File: src/rtl/friet_c_stream_pkg.sv
// Friet-C stream datapath shared definitions.
// Holds the derived constants for the default configuration, the message pad byte,
// and helpers that size the FIFO pointers and the FIFO entry {last, size, data}.
// Modules with non-default parameters derive their own constants with the helpers.
package friet_c_stream_pkg;

    localparam logic [7:0] PAD_BYTE = 8'h01;

    function automatic int bytes_of(input int width);
        return width / 8;
    endfunction

    // A one-entry FIFO still needs a one-bit pointer to hold the constant zero.
    function automatic int ptr_width(input int depth);
        return (depth > 1) ? $clog2(depth) : 1;
    endfunction

    // FIFO entry layout, MSB first: {last, size[size_w:0], data[data_w-1:0]}.
    function automatic int entry_width(input int data_w, input int size_w);
        return 1 + (size_w + 1) + data_w;
    endfunction

    localparam int DIN_BYTES  = bytes_of(32);
    localparam int DOUT_BYTES = bytes_of(128);
    localparam int PTR_WIDTH  = ptr_width(2);

endpackage

File: src/rtl/friet_c_stream_upsizer_fifo.sv
// Generic synchronous FIFO with registered occupancy.
// Ports: clk/rst (sync, active-high); push/wdata write the tail; pop releases the head;
// rdata shows the head entry; empty, level, full (registered) and next_full (the value
// full takes after the coming edge). Pushes while full and pops while empty are ignored.
module friet_c_stream_upsizer_fifo
    import friet_c_stream_pkg::*;
#(
    parameter int WIDTH     = 8,
    parameter int DEPTH     = 2,
    parameter int CNT_WIDTH = 2
) (
    input  logic                 clk,
    input  logic                 rst,
    input  logic                 push,
    input  logic [WIDTH-1:0]     wdata,
    input  logic                 pop,
    output logic [WIDTH-1:0]     rdata,
    output logic                 empty,
    output logic [CNT_WIDTH-1:0] level,
    output logic                 full,
    output logic                 next_full
);
    localparam int PTR_W = ptr_width(DEPTH);

    logic [WIDTH-1:0]     mem_q [DEPTH];
    logic [PTR_W-1:0]     wr_ptr_q, wr_ptr_d;
    logic [PTR_W-1:0]     rd_ptr_q, rd_ptr_d;
    logic [CNT_WIDTH-1:0] level_q, level_d;
    logic                 full_q;
    logic                 do_push, do_pop;

    // Wrap explicitly so DEPTH=1 keeps the pointer pinned at zero.
    function automatic logic [PTR_W-1:0] ptr_inc(input logic [PTR_W-1:0] p);
        return (p == PTR_W'(DEPTH - 1)) ? '0 : p + 1'b1;
    endfunction

    always_comb begin
        do_push  = push & ~full_q;
        do_pop   = pop & (level_q != '0);
        wr_ptr_d = do_push ? ptr_inc(wr_ptr_q) : wr_ptr_q;
        rd_ptr_d = do_pop  ? ptr_inc(rd_ptr_q) : rd_ptr_q;
        level_d  = level_q + CNT_WIDTH'(do_push) - CNT_WIDTH'(do_pop);
    end

    always_ff @(posedge clk) begin
        if (rst) begin
            wr_ptr_q <= '0;
            rd_ptr_q <= '0;
            level_q  <= '0;
            full_q   <= 1'b0;
        end else begin
            wr_ptr_q <= wr_ptr_d;
            rd_ptr_q <= rd_ptr_d;
            level_q  <= level_d;
            full_q   <= next_full;
        end
    end

    // Storage is not reset; the pointers alone define what is valid.
    always_ff @(posedge clk) begin
        if (do_push) begin
            mem_q[wr_ptr_q] <= wdata;
        end
    end

    assign next_full = (level_d == CNT_WIDTH'(DEPTH));
    assign rdata     = mem_q[rd_ptr_q];
    assign empty     = (level_q == '0);
    assign level     = level_q;
    assign full      = full_q;

endmodule

File: src/rtl/friet_c_stream_upsizer.sv
// Friet-C stream upsizer: packs narrow din beats into DOUT_WIDTH blocks and queues them
// in a DEPTH-entry FIFO ahead of the permutation core.
// Ports: clk/rst (sync, active-high); din/din_size/din_last/din_valid/din_ready input
// stream (din_size bytes taken from the low end); dout/dout_size/dout_last/dout_valid/
// dout_ready block stream from the FIFO head; level, fifo_full, next_fifo_full status.
// Optional: define FRIET_C_STREAM_UPSIZER_PAD_EN to write pad byte 0x01 just after the
// data of a short last block (dout_size still counts data bytes only).
module friet_c_stream_upsizer
    import friet_c_stream_pkg::*;
#(
    parameter int DIN_WIDTH       = 32,
    parameter int DIN_SIZE_WIDTH  = 2,
    parameter int DOUT_WIDTH      = 128,
    parameter int DOUT_SIZE_WIDTH = 4,
    parameter int DEPTH           = 2,
    parameter int CNT_WIDTH       = 2
) (
    input  logic                       clk,
    input  logic                       rst,
    input  logic [DIN_WIDTH-1:0]       din,
    input  logic [DIN_SIZE_WIDTH:0]    din_size,
    input  logic                       din_last,
    input  logic                       din_valid,
    output logic                       din_ready,
    output logic [DOUT_WIDTH-1:0]      dout,
    output logic [DOUT_SIZE_WIDTH:0]   dout_size,
    output logic                       dout_last,
    output logic                       dout_valid,
    input  logic                       dout_ready,
    output logic [CNT_WIDTH-1:0]       level,
    output logic                       fifo_full,
    output logic                       next_fifo_full
);
    localparam int DIN_B   = bytes_of(DIN_WIDTH);
    localparam int DOUT_B  = bytes_of(DOUT_WIDTH);
    localparam int FILL_W  = DOUT_SIZE_WIDTH + 1;
    localparam int ENTRY_W = entry_width(DOUT_WIDTH, DOUT_SIZE_WIDTH);

    logic [FILL_W-1:0]     fill_q, fill_d, fill_new;
    logic [DOUT_WIDTH-1:0] data_q, data_d, data_new, block;
    logic [DIN_WIDTH-1:0]  din_masked;
    logic                  accept, blk_close, fifo_empty;
    logic [ENTRY_W-1:0]    wr_entry, rd_entry;

    assign din_ready = ~fifo_full;
    assign accept    = din_valid & din_ready;

    always_comb begin
        // Bytes above din_size are dropped so the unused accumulator bytes stay zero.
        din_masked = '0;
        for (int i = 0; i < DIN_B; i++) begin
            if (i < int'(din_size)) begin
                din_masked[8*i +: 8] = din[8*i +: 8];
            end
        end

        fill_new  = fill_q + FILL_W'(din_size);
        data_new  = data_q | (DOUT_WIDTH'(din_masked) << {fill_q, 3'b000});
        blk_close = accept & (din_last | (fill_new == FILL_W'(DOUT_B)));

        block = data_new;
`ifdef FRIET_C_STREAM_UPSIZER_PAD_EN
        if (din_last && (fill_new < FILL_W'(DOUT_B))) begin
            block = data_new | (DOUT_WIDTH'(PAD_BYTE) << {fill_new, 3'b000});
        end
`endif

        fill_d = fill_q;
        data_d = data_q;
        if (accept) begin
            fill_d = blk_close ? '0 : fill_new;
            data_d = blk_close ? '0 : data_new;
        end

        wr_entry = {din_last, fill_new, block};
    end

    // Accumulator data is cleared on reset so a restarted message carries no residue.
    always_ff @(posedge clk) begin
        if (rst) begin
            fill_q <= '0;
            data_q <= '0;
        end else begin
            fill_q <= fill_d;
            data_q <= data_d;
        end
    end

    friet_c_stream_upsizer_fifo #(
        .WIDTH     (ENTRY_W),
        .DEPTH     (DEPTH),
        .CNT_WIDTH (CNT_WIDTH)
    ) u_fifo (
        .clk       (clk),
        .rst       (rst),
        .push      (blk_close),
        .wdata     (wr_entry),
        .pop       (dout_ready),
        .rdata     (rd_entry),
        .empty     (fifo_empty),
        .level     (level),
        .full      (fifo_full),
        .next_full (next_fifo_full)
    );

    // Head fields read as zero while the FIFO is empty.
    assign dout_valid = ~fifo_empty;
    assign {dout_last, dout_size, dout} = dout_valid ? rd_entry : '0;

endmodule

File: config.mk
export PLATFORM = ihp-sg13g2
export DESIGN_NAME = friet_c_stream_upsizer
export DESIGN_NICKNAME = d
export VERILOG_FILES = /design/src/rtl/friet_c_stream_pkg.sv /design/src/rtl/friet_c_stream_upsizer_fifo.sv /design/src/rtl/friet_c_stream_upsizer.sv
export SDC_FILE = /design/constraint.sdc
export NUM_CORES = 1
export LEC_CHECK = 0
export BUFFER_PORTS_ARGS = -buffer_cell sg13g2_buf_2
export CAP_MARGIN = 20
export CORE_MARGIN = 20
export CORE_UTILIZATION = 50
export CTS_CLUSTER_SIZE = 4
export DETAILED_ROUTE_END_ITERATION = 8
export GPL_ROUTABILITY_DRIVEN = 0
export PLACE_DENSITY = 0.79
export SYNTH_ARGS = -nofsm -noshare
export SYNTH_HDL_FRONTEND = slang
export SYNTH_SLANG_ARGS = --single-unit
File: constraint.sdc
create_clock -name clk -period 1.53 [get_ports clk]
set_input_delay 0.0765 -clock clk [delete_from_list [all_inputs] [get_ports clk]]
set_output_delay 0.0765 -clock clk [all_outputs]
set_load 0.02 [all_outputs]
File: ihp-sg13g2_excerpts/config.mk
# Excerpt of ihp-sg13g2/config.mk
# The design's config.mk overrides what is set with ?=.
export DONT_USE_CELLS += \
sg13g2_lgcp_1 \
sg13g2_sighold \
sg13g2_slgcp_1 \
sg13g2_dfrbp_2
export CORE_MARGIN ?= 17.5
export PLACE_DENSITY ?= 0.65
export MIN_ROUTING_LAYER    ?= Metal2
export MAX_ROUTING_LAYER    ?= Metal5
File: ihp-sg13g2_excerpts/tech.lef
# Excerpt of ihp-sg13g2/lef/sg13g2_tech.lef
LAYER Metal2
  TYPE ROUTING ;
  DIRECTION VERTICAL ;
  PITCH 0.48 ;
  WIDTH 0.20 ;
END Metal2
LAYER Metal3
  TYPE ROUTING ;
  DIRECTION HORIZONTAL ;
  PITCH 0.42 ;
  WIDTH 0.20 ;
END Metal3
LAYER Metal4
  TYPE ROUTING ;
  DIRECTION VERTICAL ;
  PITCH 0.48 ;
  WIDTH 0.20 ;
END Metal4
LAYER Metal5
  TYPE ROUTING ;
  DIRECTION HORIZONTAL ;
  PITCH 0.42 ;
  WIDTH 0.20 ;
END Metal5
# Excerpt of ihp-sg13g2/lef/sg13g2_stdcell.lef
SITE CoreSite
  CLASS CORE ;
  SIZE 0.48 BY 3.78 ;
END CoreSite
File: ihp-sg13g2_excerpts/setRC.tcl
# Excerpt of ihp-sg13g2/setRC.tcl
# Resistance in kohm and capacitance in pF, per um of wire. Final timing uses extracted values instead.
set_layer_rc -layer Metal2 -resistance 2.53519E-03 -capacitance 1.69121E-04
set_layer_rc -layer Metal3 -resistance 1.54329E-03 -capacitance 1.82832E-04
set_layer_rc -layer Metal4 -resistance 6.31424E-04 -capacitance 1.66454E-04
set_layer_rc -layer Metal5 -resistance 6.84051E-04 -capacitance 8.57431E-05
set_wire_rc -signal -resistance 2.07259E-03 -capacitance 1.73072E-04
set_wire_rc -clock -resistance 2.48603E-03 -capacitance 1.44812E-04
File: ihp-sg13g2_excerpts/cells.lib
/* Excerpt of the cell library that the flow read, with its values unchanged. It holds, for a
   selection of cell families, the type with the most instances after synthesis of run 1. It also
   covers part of the worst setup path after layout of run 1. Delay tables are given for some arcs
   of that path. Of an arc's conditions, only those that set its delay on the path are kept. The
   other tables are samples, cut to their first index points. Other cells, attributes and tables are
   omitted. */
/* ihp-sg13g2/lib/sg13g2_stdcell_typ_1p20V_25C.lib */
library (sg13g2_stdcell_typ_1p20V_25C) {
  delay_model : table_lookup;
  capacitive_load_unit (1,pf);
  leakage_power_unit : "1pW";
  time_unit : "1ns";
  voltage_unit : "1V";
  nom_temperature : 25;
  nom_voltage : 1.2;
  operating_conditions (sg13g2_stdcell_typ_1p20V_25C) {
    process : 1;
    temperature : 25;
    voltage : 1.2;
  }
  power_lut_template (POWER_7x7ds1) {
    variable_1 : input_transition_time;
    variable_2 : total_output_net_capacitance;
  }
  lu_table_template (TIMING_DELAY_7x7ds1) {
    variable_1 : input_net_transition;
    variable_2 : total_output_net_capacitance;
  }
  power_lut_template (passive_POWER_7x1ds1) {
    variable_1 : input_transition_time;
  }
  cell (sg13g2_a21oi_1) {
    area : 9.072;
    cell_leakage_power : 114.477;
    pin (Y) {
      direction : "output";
      function : "!((A1*A2)+B1)";
    }
    pin (A1) {
      direction : "input";
      capacitance : 0.00301392;
    }
    pin (A2) {
      direction : "input";
      capacitance : 0.00304949;
    }
    pin (B1) {
      direction : "input";
      capacitance : 0.00287829;
    }
  }
  cell (sg13g2_a22oi_1) {
    area : 10.8486;
    pin (Y) {
      direction : "output";
      function : "!((A1*A2)+(B1*B2))";
      timing () {
        related_pin : "A2";
        timing_sense : negative_unate;
        timing_type : combinational;
        when : "(A1 * B1)";
        cell_fall (TIMING_DELAY_7x7ds1) {
          index_1 ("0.0186, 0.0966, 0.174, 0.3294, 0.6408, 1.263, 2.5074");
          index_2 ("0.001, 0.0234, 0.039, 0.0648, 0.108, 0.18, 0.3");
          values ( \
            "0.0483823, 0.143352, 0.207556, 0.313234, 0.489833, 0.783476, 1.27286", \
            "0.0785711, 0.180684, 0.24529, 0.35105, 0.527692, 0.821877, 1.31111", \
            "0.0991092, 0.213344, 0.280313, 0.387183, 0.563914, 0.857796, 1.34772", \
            "0.128457, 0.267354, 0.341973, 0.455268, 0.635353, 0.929886, 1.41931", \
            "0.169431, 0.35269, 0.443231, 0.572798, 0.768603, 1.07312, 1.56514", \
            "0.22376, 0.479604, 0.596449, 0.759849, 0.99071, 1.33081, 1.84813", \
            "0.296955, 0.653392, 0.818748, 1.03711, 1.3335, 1.7479, 2.33821" \
          );
        }
      }
    }
    pin (A1) {
      direction : "input";
      capacitance : 0.00310361;
    }
    pin (A2) {
      direction : "input";
      capacitance : 0.00309569;
    }
    pin (B1) {
      direction : "input";
      capacitance : 0.00303787;
    }
    pin (B2) {
      direction : "input";
      capacitance : 0.00301539;
    }
  }
  cell (sg13g2_dfrbpq_1) {
    area : 48.9888;
    cell_leakage_power : 510.516;
    pin (Q) {
      direction : "output";
      function : "IQ";
    }
    pin (CLK) {
      direction : "input";
      capacitance : 0.00276968;
      internal_power () {
        rise_power (passive_POWER_7x1ds1) {
          index_1 ("0.0186, 0.0966");
          values ( \
            "0.0110468, 0.0106605" \
          );
        }
      }
    }
    pin (D) {
      direction : "input";
      capacitance : 0.00141962;
    }
    pin (RESET_B) {
      direction : "input";
      capacitance : 0.00508666;
    }
    ff (IQ,IQN) {
      clear : "RESET_B'";
      clocked_on : "CLK";
      next_state : "D";
    }
  }
  cell (sg13g2_dfrbpq_2) {
    area : 50.8032;
    pin (Q) {
      direction : "output";
      function : "IQ";
      timing () {
        related_pin : "CLK";
        timing_sense : non_unate;
        timing_type : rising_edge;
        cell_rise (TIMING_DELAY_7x7ds1) {
          index_1 ("0.0186, 0.0966, 0.174, 0.3294, 0.6408, 1.263, 2.5074");
          index_2 ("0.001, 0.0468, 0.078, 0.1296, 0.216, 0.36, 0.6");
          values ( \
            "0.167479, 0.239245, 0.282804, 0.354412, 0.474129, 0.673521, 1.006", \
            "0.205028, 0.276785, 0.320311, 0.392013, 0.511729, 0.711206, 1.04357", \
            "0.230715, 0.302456, 0.345941, 0.417511, 0.537241, 0.736556, 1.0695", \
            "0.269105, 0.340814, 0.384362, 0.455974, 0.575667, 0.774967, 1.10725", \
            "0.3243, 0.396061, 0.439583, 0.511148, 0.630938, 0.830225, 1.16242", \
            "0.400433, 0.47233, 0.515871, 0.587529, 0.707205, 0.906748, 1.23883", \
            "0.502744, 0.575123, 0.618683, 0.690349, 0.810033, 1.00941, 1.34157" \
          );
        }
      }
    }
    pin (CLK) {
      direction : "input";
      capacitance : 0.00277906;
    }
    pin (D) {
      direction : "input";
      capacitance : 0.00142328;
    }
    pin (RESET_B) {
      direction : "input";
      capacitance : 0.00513072;
    }
    ff (IQ,IQN) {
      clear : "RESET_B'";
      clocked_on : "CLK";
      next_state : "D";
    }
  }
  cell (sg13g2_mux2_1) {
    area : 18.144;
    cell_leakage_power : 246.339;
    pin (X) {
      direction : "output";
      function : "(!S*A0)+(S*A1)";
      internal_power () {
        related_pin : "S";
        rise_power (POWER_7x7ds1) {
          index_1 ("0.0186, 0.0966");
          index_2 ("0.001, 0.0234");
          values ( \
            "0.00907677, 0.00945737", \
            "0.00898543, 0.00934673" \
          );
        }
      }
    }
    pin (A0) {
      direction : "input";
      capacitance : 0.00278055;
    }
    pin (A1) {
      direction : "input";
      capacitance : 0.00288461;
    }
    pin (S) {
      direction : "input";
      capacitance : 0.00505031;
    }
  }
  cell (sg13g2_nand2_1) {
    area : 7.2576;
    cell_leakage_power : 81.2456;
    pin (Y) {
      direction : "output";
      function : "!(A*B)";
    }
    pin (A) {
      direction : "input";
      capacitance : 0.00288593;
    }
    pin (B) {
      direction : "input";
      capacitance : 0.00297812;
    }
  }
  cell (sg13g2_nand3b_1) {
    area : 12.7008;
    pin (Y) {
      direction : "output";
      function : "!(!A_N*B*C)";
      timing () {
        related_pin : "A_N";
        timing_sense : positive_unate;
        timing_type : combinational;
        cell_fall (TIMING_DELAY_7x7ds1) {
          index_1 ("0.0186, 0.0966, 0.174, 0.3294, 0.6408, 1.263, 2.5074");
          index_2 ("0.001, 0.0234, 0.039, 0.0648, 0.108, 0.18, 0.3");
          values ( \
            "0.0761481, 0.214057, 0.307378, 0.461502, 0.71923, 1.14883, 1.86472", \
            "0.107709, 0.245637, 0.339225, 0.493611, 0.751407, 1.18122, 1.89755", \
            "0.127132, 0.265134, 0.35891, 0.513288, 0.772956, 1.2013, 1.91731", \
            "0.155041, 0.292877, 0.386609, 0.541097, 0.799201, 1.22905, 1.94541", \
            "0.192686, 0.330485, 0.424028, 0.578499, 0.836764, 1.26663, 1.98261", \
            "0.239366, 0.381156, 0.473999, 0.627672, 0.88559, 1.31557, 2.03175", \
            "0.293573, 0.447047, 0.540555, 0.693723, 0.950757, 1.38022, 2.09688" \
          );
        }
      }
    }
    pin (A_N) {
      direction : "input";
      capacitance : 0.00222256;
    }
    pin (B) {
      direction : "input";
      capacitance : 0.00297309;
    }
    pin (C) {
      direction : "input";
      capacitance : 0.00298984;
    }
  }
  cell (sg13g2_nor2_1) {
    area : 7.2576;
    cell_leakage_power : 82.9235;
    pin (Y) {
      direction : "output";
      function : "!(A+B)";
    }
    pin (A) {
      direction : "input";
      capacitance : 0.00304068;
    }
    pin (B) {
      direction : "input";
      capacitance : 0.00291906;
    }
  }
}
Word-level counts from Yosys, hierarchy flattened --
Memories as Yosys holds them, arrays and structs flattened. A register that Yosys moved wholly into a read port is not among the register bits. Cells that the tools add are included.
Storage, ports and cells: input bits 40, output and inout bits 140, bits in registers 138, word-level logic and storage cells 42, memories kept 1, RAM bits 268
Cells by class: reductions and logical operators 2, shift operators 1, eq/ne operators 2, order comparisons 4, bitwise logic cells 8, $add $sub $neg 5, mux-type cells 13
Memories:
- u_fifo.mem_q | depth 2, bits a word 134, rd ports 1, clocked after memory_dff 1, wr ports 1, line friet_c_stream_upsizer_fifo.sv:25 | logic [WIDTH-1:0] mem_q [DEPTH];
Operator list (count):
- two-way mux 134 bit | 1
- two-way mux 128 bit | 1
- bitwise OR 128 bit | 1
- left shift 32 x 8 -> 128 bit | 1
- two-way mux 8 bit | 4
- less-than comparator 1 x 3 -> 1 bit, first input constant | 2
- less-than comparator 2 x 3 -> 1 bit, first input constant | 2
- two-way mux 1 bit | 6
- adder 5 x 3 -> 5 bit | 1
- equality test 5 bit, second input constant | 1
- two-way mux 5 bit | 1
- AND 1 bit | 4
- adder 1 bit, second input constant | 2
- adder 2 x 1 -> 2 bit | 1
- equality test 2 bit, second input constant | 1
- zero test 2 bit | 1
- inverter 1 bit | 2
- nonzero test 2 bit | 1
- subtractor 2 x 1 -> 2 bit | 1
- bitwise OR 1 bit | 1

Longest topological paths before layout --
Gate-level depths: netlist of run 1.
depth after elaboration 8, gate-level depth with buffers 13, gate-level depth less buffers 6

By module --
From an unflattened synthesis of run 1, not the netlist that was laid out.
Second synthesis, totals: cell total of the unflattened synthesis 1968, area total of the unflattened synthesis 39413.5 µm²
Modules (own cells, without submodules):
- friet_c_stream_upsizer_fifo | cells each 757, area an instance 21919.7 µm², instances 1, sequential area each 13422.9 µm²
- friet_c_stream_upsizer | cells each 1211, area an instance 17493.8 µm², instances 1, sequential area each 6515.5 µm²

Worst setup path before layout of run 1 --
No wires, ideal clock.
path type register to register, start register fill_q[0], end memory u_fifo.mem_q[1][130] in the netlist's numbering, path buffers 7, clock period less this slack 1513 ps, path slack 17 ps, data required time 1408 ps, setup time 122 ps, stages on the path, launching flop included 14, arrival time 1391 ps, cells stage by stage dfrbpq_1 -> buf_4 -> a22oi_1 -> o21ai_1 -> buf_4 -> and3_2 -> buf_8 -> o21ai_1 -> buf_4 -> a21oi_2 -> buf_8 -> buf_16 -> buf_16 -> mux2_1
Between the ends: longest elaborated chain between the ends 7
Ends and longest elaborated chain:
- start, declared | line friet_c_stream_upsizer.sv:39 | logic [FILL_W-1:0] fill_q, fill_d, fill_new;
- start signal, assigned | line friet_c_stream_upsizer.sv:84 | fill_q <= fill_d;
- adder 5 x 3 -> 5 bit * | line friet_c_stream_upsizer.sv:57 | fill_new = fill_q + FILL_W'(din_size);
- equality test 5 bit | line friet_c_stream_upsizer.sv:59 | blk_close = accept & (din_last | (fill_new == FILL_W'(DOUT_B)));
- bitwise OR 1 bit | line friet_c_stream_upsizer.sv:59
- AND 1 bit | line friet_c_stream_upsizer.sv:59
- AND 1 bit | line friet_c_stream_upsizer_fifo.sv:38 | do_push = push & ~full_q;
- two-way mux 1 bit | line friet_c_stream_upsizer_fifo.sv:61 | if (do_push) begin
- two-way mux 1 bit (implied by the code) | line friet_c_stream_upsizer_fifo.sv:62 | mem_q[wr_ptr_q] <= wdata;
- end, declared | line friet_c_stream_upsizer_fifo.sv:25
Every way passes the cells marked *; elsewhere a longest branch is shown, timed or not.

Worst setup path after layout of run 1 --
start register fill_q[1], end output port next_fifo_full
Between the ends: longest elaborated chain between the ends 8
Ends and longest elaborated chain:
- adder 5 x 3 -> 5 bit | line friet_c_stream_upsizer.sv:57
- equality test 5 bit | line friet_c_stream_upsizer.sv:59
- bitwise OR 1 bit | line friet_c_stream_upsizer.sv:59
- AND 1 bit | line friet_c_stream_upsizer.sv:59
- AND 1 bit | line friet_c_stream_upsizer_fifo.sv:38
- adder 2 x 1 -> 2 bit | line friet_c_stream_upsizer_fifo.sv:42 | level_d = level_q + CNT_WIDTH'(do_push) - CNT_WIDTH'(do_pop);
- subtractor 2 x 1 -> 2 bit | line friet_c_stream_upsizer_fifo.sv:42
- equality test 2 bit | line friet_c_stream_upsizer_fifo.sv:66 | assign next_full = (level_d == CNT_WIDTH'(DEPTH));
- end, declared | line friet_c_stream_upsizer.sv:32 | output logic next_fifo_full
Every way passes these cells.

Cells and area after synthesis of run 1, for the excerpt's cell types --
Cells by type:
- dfrbpq_1 | count 407, area 19938.4 µm²
- a21oi_1 | count 319, area 2894.0 µm²
- mux2_1 | count 268, area 4862.6 µm²
- nand2_1 | count 202, area 1466.0 µm²
- nor2_1 | count 148, area 1074.1 µm²
- a22oi_1 | count 21, area 227.8 µm²
- nand3b_1 | count 10, area 127.0 µm²
- types not in the excerpt (27) | count 731, area 7910.8 µm²
- total | count 2106, area 38500.8 µm²

Cell delays on the worst setup path of the routed design of run 1 --
With extracted wires. A load is pins plus wire; the timer also models wire resistance, so a delay can differ from the table's value at that load.
Launch: path type register to output, clock arrival at the launching flip-flop 0.4206 ns
Arc by arc:
- dfrbpq_2 | arc CLK->Q, edge in and out rise->rise, input wire delay 0.0000 ns, slew at the input 0.0217 ns, load capacitance 0.0234 pF, cell delay 0.2039 ns, arrival at the output 0.6244 ns
- a22oi_1 | arc A2->Y, edge in and out rise->fall, input wire delay 0.0001 ns, slew at the input 0.0592 ns, load capacitance 0.0109 pF, cell delay 0.1077 ns, arrival at the output 0.7322 ns
- o21ai_1 | arc A1->Y, edge in and out fall->rise, input wire delay 0.0000 ns, slew at the input 0.0898 ns, load capacitance 0.0139 pF, cell delay 0.1850 ns, arrival at the output 0.9173 ns
- a21oi_1 | arc A1->Y, edge in and out rise->fall, input wire delay 0.0003 ns, slew at the input 0.1682 ns, load capacitance 0.0097 pF, cell delay 0.1341 ns, arrival at the output 1.0516 ns
- o21ai_1 | arc A1->Y, edge in and out fall->rise, input wire delay 0.0001 ns, slew at the input 0.0957 ns, load capacitance 0.0088 pF, cell delay 0.1505 ns, arrival at the output 1.2023 ns
- buf_2 | arc A->X, edge in and out rise->rise, input wire delay 0.0001 ns, slew at the input 0.1213 ns, load capacitance 0.0159 pF, cell delay 0.1244 ns, arrival at the output 1.3268 ns
- buf_8 | arc A->X, edge in and out rise->rise, input wire delay 0.0003 ns, slew at the input 0.0459 ns, load capacitance 0.0236 pF, cell delay 0.0779 ns, arrival at the output 1.4051 ns
- buf_8 | arc A->X, edge in and out rise->rise, input wire delay 0.0001 ns, slew at the input 0.0259 ns, load capacitance 0.0117 pF, cell delay 0.0636 ns, arrival at the output 1.4688 ns
- a22oi_1 | arc A1->Y, edge in and out rise->fall, input wire delay 0.0001 ns, slew at the input 0.0197 ns, load capacitance 0.0046 pF, cell delay 0.0602 ns, arrival at the output 1.5292 ns
- nand3b_1 | arc A_N->Y, edge in and out fall->fall, input wire delay 0.0000 ns, slew at the input 0.0672 ns, load capacitance 0.0040 pF, cell delay 0.1144 ns, arrival at the output 1.6436 ns
- buf_2 | arc A->X, edge in and out fall->fall, input wire delay 0.0000 ns, slew at the input 0.0626 ns, load capacitance 0.0245 pF, cell delay 0.1130 ns, arrival at the output 1.7566 ns
End of the path: arrival time 1.7572 ns, data required time 1.4535 ns, path slack -0.3037 ns

==> results of run 1 <==
## flip-flops by register name (all words and copies together) (netlist names), named ones only
signal           count
u_fifo.rd_ptr_q      1
u_fifo.full          1
fill_q               5
u_fifo.level         2
u_fifo.mem_q       268
u_fifo.wr_ptr_q      1
data_q             128
## worst max-delay path, stage by stage, from the launching register on
cell and delay [ns]:
dfrbpq_2 0.20, a22oi_1 0.11, o21ai_1 0.19, a21oi_1 0.13, o21ai_1 0.15, buf_2 0.12
buf_8 0.08, buf_8 0.06, a22oi_1 0.06, nand3b_1 0.11, buf_2 0.11
## power by group
group | internal (µW) | switching, µW
clock network | 12100 | 4440
logic | 1470 | 1580
registers | 15800 | 386
total | 29400 | 6410
## cells by family after synthesis
logic type      after synthesis  share of synthesized area
compound gates              536                     0.1367
xor+xnor                     10                   0.003770
buf+inv                     241                    0.07597
flops                       407                     0.5179
mux                         268                     0.1263
other cells                   1                  0.0001885
simple gates                643                     0.1392
## cell usage in the layout, fill, tap and decap left out, types with 25 or more instances in the layout
cell type / instances
buf_4: 27
buf_2: 252
a21oi_1: 311
nand2_1: 202
and2_1: 44
nor2_1: 128
tiehi: 407
buf_1: 179
buf_8: 76
dfrbpq_1: 403
a21o_1: 84
buf_16: 141
nor2_2: 25
mux2_1: 268
nand2b_1: 142
o21ai_1: 101
## routing by layer
metal,vias to the layer above,share of wire,GRT usage
Metal1,8822,-,-
Metal4,10,0.077,0.01406
Metal5,-,0.00050,0
Metal3,827,0.42,0.1731
Metal2,8322,0.51,0.2871
## metrics by stage
stage | util | area (µm²) | instances | power, µW | hold slack [ns]
floorplan | - | 41450 | 2512 | 18060 | 0.2604
global placement | 0.5886 | 44370 | 2808 | 18950 | 0.2694
detailed placement | 0.5886 | 44370 | 2808 | 19080 | 0.2721
CTS | 0.6755 | 50920 | 2976 | 35700 | 0.08225
global route | 0.6787 | 51160 | 2980 | 36560 | 0.09100
finish | 0.6787 | 51160 | 2980 | 35800 | 0.1170
## final timing paths
| path | from | endpoint | slack, ns |
|---|---|---|---|
| setup / recovery | fill_q[1]$_SDFFE_PP0P_ | next_fifo_full | -0.30 |
| setup reg to reg | fill_q[1]$_SDFFE_PP0P_ | data_q[62]$_SDFFE_PP0P_ | -0.18 |
| hold / removal | din[31] | data_q[87]$_SDFFE_PP0P_ | 0.12 |
| hold reg to reg | data_q[13]$_SDFFE_PP0P_ | data_q[13]$_SDFFE_PP0P_ | 0.28 |
## area by class of cell
type / count / area [µm²]
sequential: 407 / 19950
inverter: 20 / 112.5
clock inverter: 1 / 5.443
tie: 407 / 2954
multi-input combinational: 1457 / 15760
clock buffer: 129 / 5830
timing repair buffer: 559 / 6548
fill: 3164 / 24220
## repair_timing
item / in CTS / in global routing
gates resized for setup: 63 / 43
pin swaps: 14 / 3
hold buffers: 13 / 0
endpoints found under the setup margin: 389 / 494
hold endpoints to repair: 20 / 0
setup buffers: 39 / 9
==> impl_metrics.yaml, run 1 <==
status:
  outcome: "finished, violations left"
  violations: "max-fanout violations, negative setup slack"
detailed_routing:
  avgViaCountPerCell: 6.034
  drtAntennaViolNets: 0
  wl_metal2_mm: 46.26
  routedWlPerCell_um: 30.67
  metal4_length_mm: 7.063
  first_iter_violations: 1267
  totalWireLength_mm: 91.41
  route.metal3.wl_mm: 38.04
  drt_first_pass_iters: 5
  drc: 0
  via_count: 17980
sta:
  drv_slew: 0
  worstMarginPinSlew_ns: 0.3384
  relSlewSlack: 0.8650
  fin_crit_sh: 1.199
  timing_hold_violations_final: 0
  drv_fanout: 1
  worst_clock_skew_ns: 0.01248
  setup_viol: 357
  min_period_ns: 1.834
  fmax_mhz: 545.3
  tns_ns: -27.35
  rsz0062_at_grt: "true"
  fin_ws_ns: -0.3037
power:
  ir_drop_uv: 22600
  power.density_mw_per_mm2: 699.8
  leakage_uw: 1.998
clock_network:
  clk_pin_slew_worst_paths_ns: 0.02
  htree_levels: 4
  tritoncts: "done"
  cts-root-buf: "buf_8"
  numCtsBuffers: 119
  cts_buffer_depth: 3
  clock_latency_ns: 0.43
  clock-sinks: 407
floorplanning:
  die_w_um: 317.5
  dieArea_mm2: 0.1008
  die_h_um: 317.5
  ios: 180
  taps: 0
  num_rows: 72
  start_util: 0.5108
  core_area_mm2: 0.07538
grt:
  grt_usage: 0.1153
  antenna_found_initial: 0
  grt_pass1_wl_mm: 135.9
  grt_pass1_vias: 18150
  gr-total-overflow: 0
  grt_max_degree: 17
worst_hold_path:
  hold_depth: 6
  hp-class: "input pin to flop"
layout:
  nNetsFinal: 3011
  num_antenna_cells: 0
  drive_gt1_frac: 0.1819
  area_growth_pct: 32.87
place:
  post-dp-hpwl_mm: 66.70
  port_buffers: 179
  dp_slack_ns: -0.1052
run:
  cap_violations: 0
logic_synthesis:
  synthFlopType: "dfrbpq_1"
  yosys_warnings: 1
  synth-seq-cells: 407
  seq_area_frac_synth: 0.5179
  syn_area_per_cell_um2: 18.28
  synthTopCellsByArea: "dfrbpq_1 (52%), mux2_1 (13%), a21oi_1 (7.5%)"
  synth.distinct_cells: 34
  synth_most_common_cell: "dfrbpq_1"
  synth_top_area_share: 0.5179
  synthCells: 2106
  synth_common_cells: "dfrbpq_1 (407), a21oi_1 (319), mux2_1 (268)"
  syn_area_mm2: 0.03850
  synth_area_leader_cell: "dfrbpq_1"
setup_path:
  reg2reg_depth: 12
  worstSetupPathType: "flop to output port"
  cp.arrival_ns: 1.76
  start_kind: "flop"
  required_ns: 1.45
  critPathMaxFanout: 4
  cp-end-kind: "output port"
Power figures use the tool's default switching activity.
==> run 2: changes to the inputs <==
--- a/config.mk
+++ b/config.mk
@@ -9,6 +9,7 @@
 export CAP_MARGIN = 20
 export CORE_MARGIN = 20
 export CORE_UTILIZATION = 50
+export CTS_BUF_LIST = sg13g2_buf_16
 export CTS_CLUSTER_SIZE = 4
 export DETAILED_ROUTE_END_ITERATION = 8
 export GPL_ROUTABILITY_DRIVEN = 0
==> constraint.sdc (replaced) <==
create_clock -name clk -period 1.53 [get_ports clk]
set_input_delay 0.306 -clock clk [delete_from_list [all_inputs] [get_ports clk]]
set_output_delay 0.306 -clock clk [all_outputs]
set_load 0.02 [all_outputs]
==> impl_metrics.yaml, run 2 (synthesis results as in run 1) <==
setup_path:
  r2r-end: "data_q[42]$_SDFFE_PP0P_"
  cp_slowest_cell: "dfrbpq_2"
  critPathMaxFanout: 5
  r2r-start: "fill_q[1]$_SDFFE_PP0P_"
  cp.arrival_ns: 1.57
  cp-end-kind: "output port"
  rrSetupSlack_ns: -0.27
  cp-endpoint: "next_fifo_full"
  reg2reg_depth: 14
  crit_start: "fill_q[1]$_SDFFE_PP0P_"
  start_kind: "flop"
  path_buf_inv: 3
  critPathTopFamily: "compound AO/OA/AOI/OAI gates"
  required_ns: 1.22
  slowest_delay_ns: 0.21
  path_depth: 9
  worstSetupPathType: "flop to output port"
  path_cells: "a22oi_1 -> o21ai_1 -> a21oi_2 -> o21ai_1 -> buf_2 -> buf_8 -> nand4_1 -> nand3b_1 -> buf_2"
clock_network:
  cts_buffer_depth: 3
  clock-sinks: 407
  clock_latency_ns: 0.33
  tritoncts: "done"
  clk_pin_slew_worst_paths_ns: 0.02
  htree_levels: 4
  cts-root-buf: "buf_16"
  numCtsBuffers: 119
run:
  cap_violations: 0
power:
  power.density_mw_per_mm2: 666.1
  pwr-share-comb: 0.100
  switchingPower_uw: 6722
  leakage_uw: 1.908
  p_int_uw: 29850
  ir_drop_uv: 13090
  swShare: 0.1838
  power.share.clock: 0.457
  finalPower_uw: 36570
  p_seq_frac: 0.443
place:
  post-dp-hpwl_mm: 68.23
  port_buffers: 179
  dp_slack_ns: -0.3857
floorplanning:
  core_area_mm2: 0.07538
  taps: 0
  die_w_um: 317.5
  start_util: 0.5108
  dieArea_mm2: 0.1008
  num_rows: 72
  die_h_um: 317.5
  ios: 180
detailed_routing:
  drt_first_pass_iters: 5
  drtAntennaViolNets: 0
  drc: 0
  via_count: 19010
  routedWlPerCell_um: 33.68
  avgViaCountPerCell: 6.229
  totalWireLength_mm: 102.8
  first_iter_violations: 1358
layout:
  drive_gt1_frac: 0.2360
  num_antenna_cells: 0
  largest_register_ffs: 268
  reg.largest.list: "u_fifo.mem_q x268, data_q x128, fill_q x5"
  area_growth_pct: 42.62
  final_common_cell: "tiehi"
  nNetsFinal: 3082
  layout_common_cells: "tiehi (407), dfrbpq_1 (402), mux2_1 (268)"
  top_register: "u_fifo.mem_q"
sta:
  fmax_mhz: 533.2
  worstMarginPinSlew_ns: 0.3200
  whs_ns: 0.1223
  drv_fanout: 1
  worst_clock_skew_ns: 0.01077
  fin_crit_sh: 1.226
  setup_viol: 468
  drv_slew: 0
  timing_hold_violations_final: 0
  min_period_ns: 1.876
  fin_ws_ns: -0.3455
  rsz0062_at_grt: "true"
  relSlewSlack: 0.8724
worst_hold_path:
  hp-class: "input pin to flop"
  hold_depth: 2
grt:
  grt_pass1_wl_mm: 147.0
  grt_pass1_vias: 18890
  grt_usage: 0.1252
  gr-total-overflow: 0
  grt_max_degree: 17
  antenna_found_initial: 0
status:
  violations: "max-fanout violations, negative setup slack"
  outcome: "finished, violations left"
## run 2: cell count changes in the layout (fill, tap and decap cells not counted), moves of 9 or more
cell           change
buf_2             -64
buf_8            +108
a21oi_1           -69
dlygate4sd3_1     -13
a21oi_2           +69
nand2_1            -9
nor2_1            -25
nor2_2            +25
nand2_2            +9
buf_16            +33
buf_1             +14
## run 2: cell type report
class                      count  area, µm²
clock buffer                 129       5851
clock inverter                 1      5.443
fill                        2785      20470
inverter                      20      112.5
multi-input combinational   1457      16260
sequential                   407      19950
tie                          407       2954
timing repair buffer         630       9778
## run 2: how the worst min path moves through the flow
stage,start,to,slack (ns)
6_report,rst,u_fifo.level[0]$_SDFF_PP0_,0.12
5_1_grt,rst,u_fifo.level[0]$_SDFF_PP0_,0.08
4_1_cts,rst,u_fifo.level[0]$_SDFF_PP0_,0.06
3_5_place_dp,data_q[31]$_SDFFE_PP0P_,data_q[31]$_SDFFE_PP0P_,0.27
3_3_place_gp,data_q[8]$_SDFFE_PP0P_,data_q[8]$_SDFFE_PP0P_,0.27
2_1_floorplan,data_q[72]$_SDFFE_PP0P_,data_q[72]$_SDFFE_PP0P_,0.26
## run 2: power by group through the flow
stage | Clock [µW] | Combinational [µW] | Sequential [µW]
after floorplan | 0 | 1970 | 16100
after global placement | 0 | 2810 | 16200
after detailed placement | 0 | 2910 | 16300
after CTS | 16600 | 3380 | 16200
after global routing | 17100 | 3870 | 16300
final | 16700 | 3650 | 16200
## run 2: timing repair
item / in CTS / in global routing
endpoints found under the setup margin: 518 / 534
gates cloned: 0 / 0
gates resized for setup: 331 / 130
hold buffers: 0 / 0
setup buffers: 29 / 21
pin swaps: 87 / 14
## run 2: stage by stage
stage | std cells | area (µm²) | TNS [ns] | util
2_1_floorplan | 2512 | 41640 | -17.48 | -
3_3_place_gp | 2872 | 44870 | -56.36 | 0.5952
3_5_place_dp | 2875 | 44890 | -67.71 | 0.5955
4_1_cts | 3034 | 53950 | -49.27 | 0.7157
5_1_grt | 3051 | 54910 | -118.11 | 0.7285
6_report | 3051 | 54910 | -71.10 | 0.7285
## run 2: metal layers
layer / up-vias / track usage / wire (µm)
Metal1: 8968 / - / -
Metal2: 8960 / 0.3250 / 54080
Metal3: 1051 / 0.1793 / 40280
Metal4: 26 / 0.01318 / 8164
Metal5: - / 0 / 231
==> run 3: changes to the inputs <==
--- a/config.mk
+++ b/config.mk
@@ -14,6 +14,7 @@
 export DETAILED_ROUTE_END_ITERATION = 8
 export GPL_ROUTABILITY_DRIVEN = 0
 export PLACE_DENSITY = 0.79
+export REMOVE_ABC_BUFFERS = 1
 export SYNTH_ARGS = -nofsm -noshare
 export SYNTH_HDL_FRONTEND = slang
 export SYNTH_SLANG_ARGS = --single-unit
==> impl_metrics.yaml, run 3 (synthesis results as in run 1) <==
clock_network:
  clock-sinks: 407
  cts_buffer_depth: 3
  cts-root-buf: "buf_16"
  tritoncts: "done"
  clock_latency_ns: 0.33
  htree_levels: 4
  numCtsBuffers: 119
  clk_pin_slew_worst_paths_ns: 0.02
detailed_routing:
  totalWireLength_mm: 92.50
  drc: 0
  top_layer: "Metal5"
  via_count: 18410
  wl_metal2_mm: 49.33
  drt_first_pass_iters: 5
  route.metal3.wl_mm: 36.95
  routedWlPerCell_um: 30.29
  drtAntennaViolNets: 0
  first_iter_violations: 1363
  avgViaCountPerCell: 6.028
  metal4_length_mm: 6.092
setup_path:
  slowest_delay_ns: 0.22
  reg2reg_depth: 14
  critPathTopFamily: "buffers and inverters"
  r2r-end: "u_fifo.mem_q[1][20]$_DFFE_PP_"
  critPathMaxFanout: 7
  r2r-start: "fill_q[1]$_SDFFE_PP0P_"
  start_kind: "flop"
  rrSetupSlack_ns: -0.41
  cp-end-kind: "output port"
  cp.arrival_ns: 1.66
  worstSetupPathType: "flop to output port"
  required_ns: 1.22
  path_buf_inv: 5
  crit_top_cell: "buf_2"
  path_cells: "buf_1 -> xor2_1 -> a221oi_1 -> buf_2 -> nor3_2 -> o21ai_1 -> buf_8 -> buf_16 -> a22oi_1 -> nand3b_1 -> buf_2"
  cp_slowest_cell: "dfrbpq_2"
place:
  place_area_mm2: 0.04497
  post-dp-hpwl_mm: 66.18
  dp_slack_ns: -0.3494
  port_buffers: 179
layout:
  num_antenna_cells: 0
  final_common_cell: "tiehi"
  nNetsFinal: 3085
  largest_register_ffs: 268
  layout_common_cells: "tiehi (407), dfrbpq_1 (404), a21oi_1 (308)"
  reg.largest.list: "u_fifo.mem_q x268, data_q x128, fill_q x5"
  finalInstanceArea_mm2: 0.05260
  drive_gt1_frac: 0.2001
  area_growth_pct: 36.61
  top_register: "u_fifo.mem_q"
floorplanning:
  core_area_mm2: 0.07538
  num_rows: 72
  die_w_um: 317.5
  start_util: 0.5108
  die_h_um: 317.5
  ios: 180
  taps: 0
  dieArea_mm2: 0.1008
status:
  outcome: "finished, violations left"
  violations: "max-fanout violations, negative setup slack"
sta:
  fmax_mhz: 507.7
  fin_ws_ns: -0.4396
  min_period_ns: 1.970
  worst_clock_skew_ns: 0.009812
  setup_viol: 447
  drv_slew: 0
  relSlewSlack: 0.8684
  worstMarginPinSlew_ns: 0.3299
  timing_hold_violations_final: 0
  fin_crit_sh: 1.287
  rsz0062_at_grt: "true"
  drv_fanout: 1
  whs_ns: 0.1841
run:
  cap_violations: 0
power:
  finalPower_uw: 35970
  leakage_uw: 1.939
  power.density_mw_per_mm2: 683.9
  ir_drop_uv: 17640
worst_hold_path:
  worstHoldStart: "rst"
  hold_depth: 2
  hp-class: "input pin to flop"
  min_to: "u_fifo.level[0]$_SDFF_PP0_"
grt:
  grt_pass1_wl_mm: 137.6
  grt_pass1_vias: 18460
  grt_usage: 0.1151
  gr-total-overflow: 0
  grt_max_degree: 17
  antenna_found_initial: 0
[run 3: changes by cell type in the layout (fill, tap and decap cells not counted), moves of 25 or more]
cell,delta
nor2_1,-25
buf_8,-110
buf_1,+55
a21oi_2,-66
nor2_2,+25
a21oi_1,+66
buf_2,+68
[run 3: final cells by class]
class | instances | area, µm²
clock buffer | 129 | 5851
clock inverter | 1 | 5.443
fill | 3096 | 22780
inverter | 20 | 112.5
multi-input combinational | 1457 | 15950
sequential | 407 | 19940
tie | 407 | 2954
timing repair buffer | 633 | 7777
[run 3: how the worst max path moves through the flow]
stage / start / to / slack (ns) / depth (start not counted)
detailed placement: din_size[1] / data_q[86]$_SDFFE_PP0P_ / -0.35 / 12
finish: fill_q[1]$_SDFFE_PP0P_ / next_fifo_full / -0.44 / 11
global route: fill_q[1]$_SDFFE_PP0P_ / next_fifo_full / -0.59 / 11
floorplan: fill_q[1]$_SDFFE_PP0P_ / data_q[0]$_SDFFE_PP0P_ / -2.80 / 6
CTS: fill_q[1]$_SDFFE_PP0P_ / next_fifo_full / -0.46 / 10
global placement: din_size[1] / data_q[82]$_SDFFE_PP0P_ / -0.30 / 12
[run 3: metal layers]
metal | vias up | GRT usage
Metal3 | 817 | 0.1665
Metal4 | 22 | 0.008242
Metal1 | 8962 | -
Metal2 | 8609 | 0.3005
Metal5 | - | 0
[run 3: through the flow]
stage / utilization / cells / setup TNS, ns
after floorplan: - / 2291 / -1269.01
after global placement: 0.5966 / 2882 / -82.63
after detailed placement: 0.5966 / 2882 / -98.13
after CTS: 0.6928 / 3051 / -64.34
after global routing: 0.6978 / 3054 / -187.07
final: 0.6978 / 3054 / -124.81
[run 3: what timing repair did]
| item | CTS | global route |
|---|---|---|
| hold buffers | 0 | 0 |
| setup buffers | 39 | 23 |
| setup endpoints to repair | 523 | 529 |
| pin swaps | 32 | 13 |
| resized for setup | 154 | 44 |
| cloned | 0 | 0 |
[run 3: power by group]
group	total [µW]	internal, µW	switching [µW]
Sequential	16200	15800	372
Clock	16600	12200	4440
Combinational	3180	1590	1590
Total	36000	29600	6410
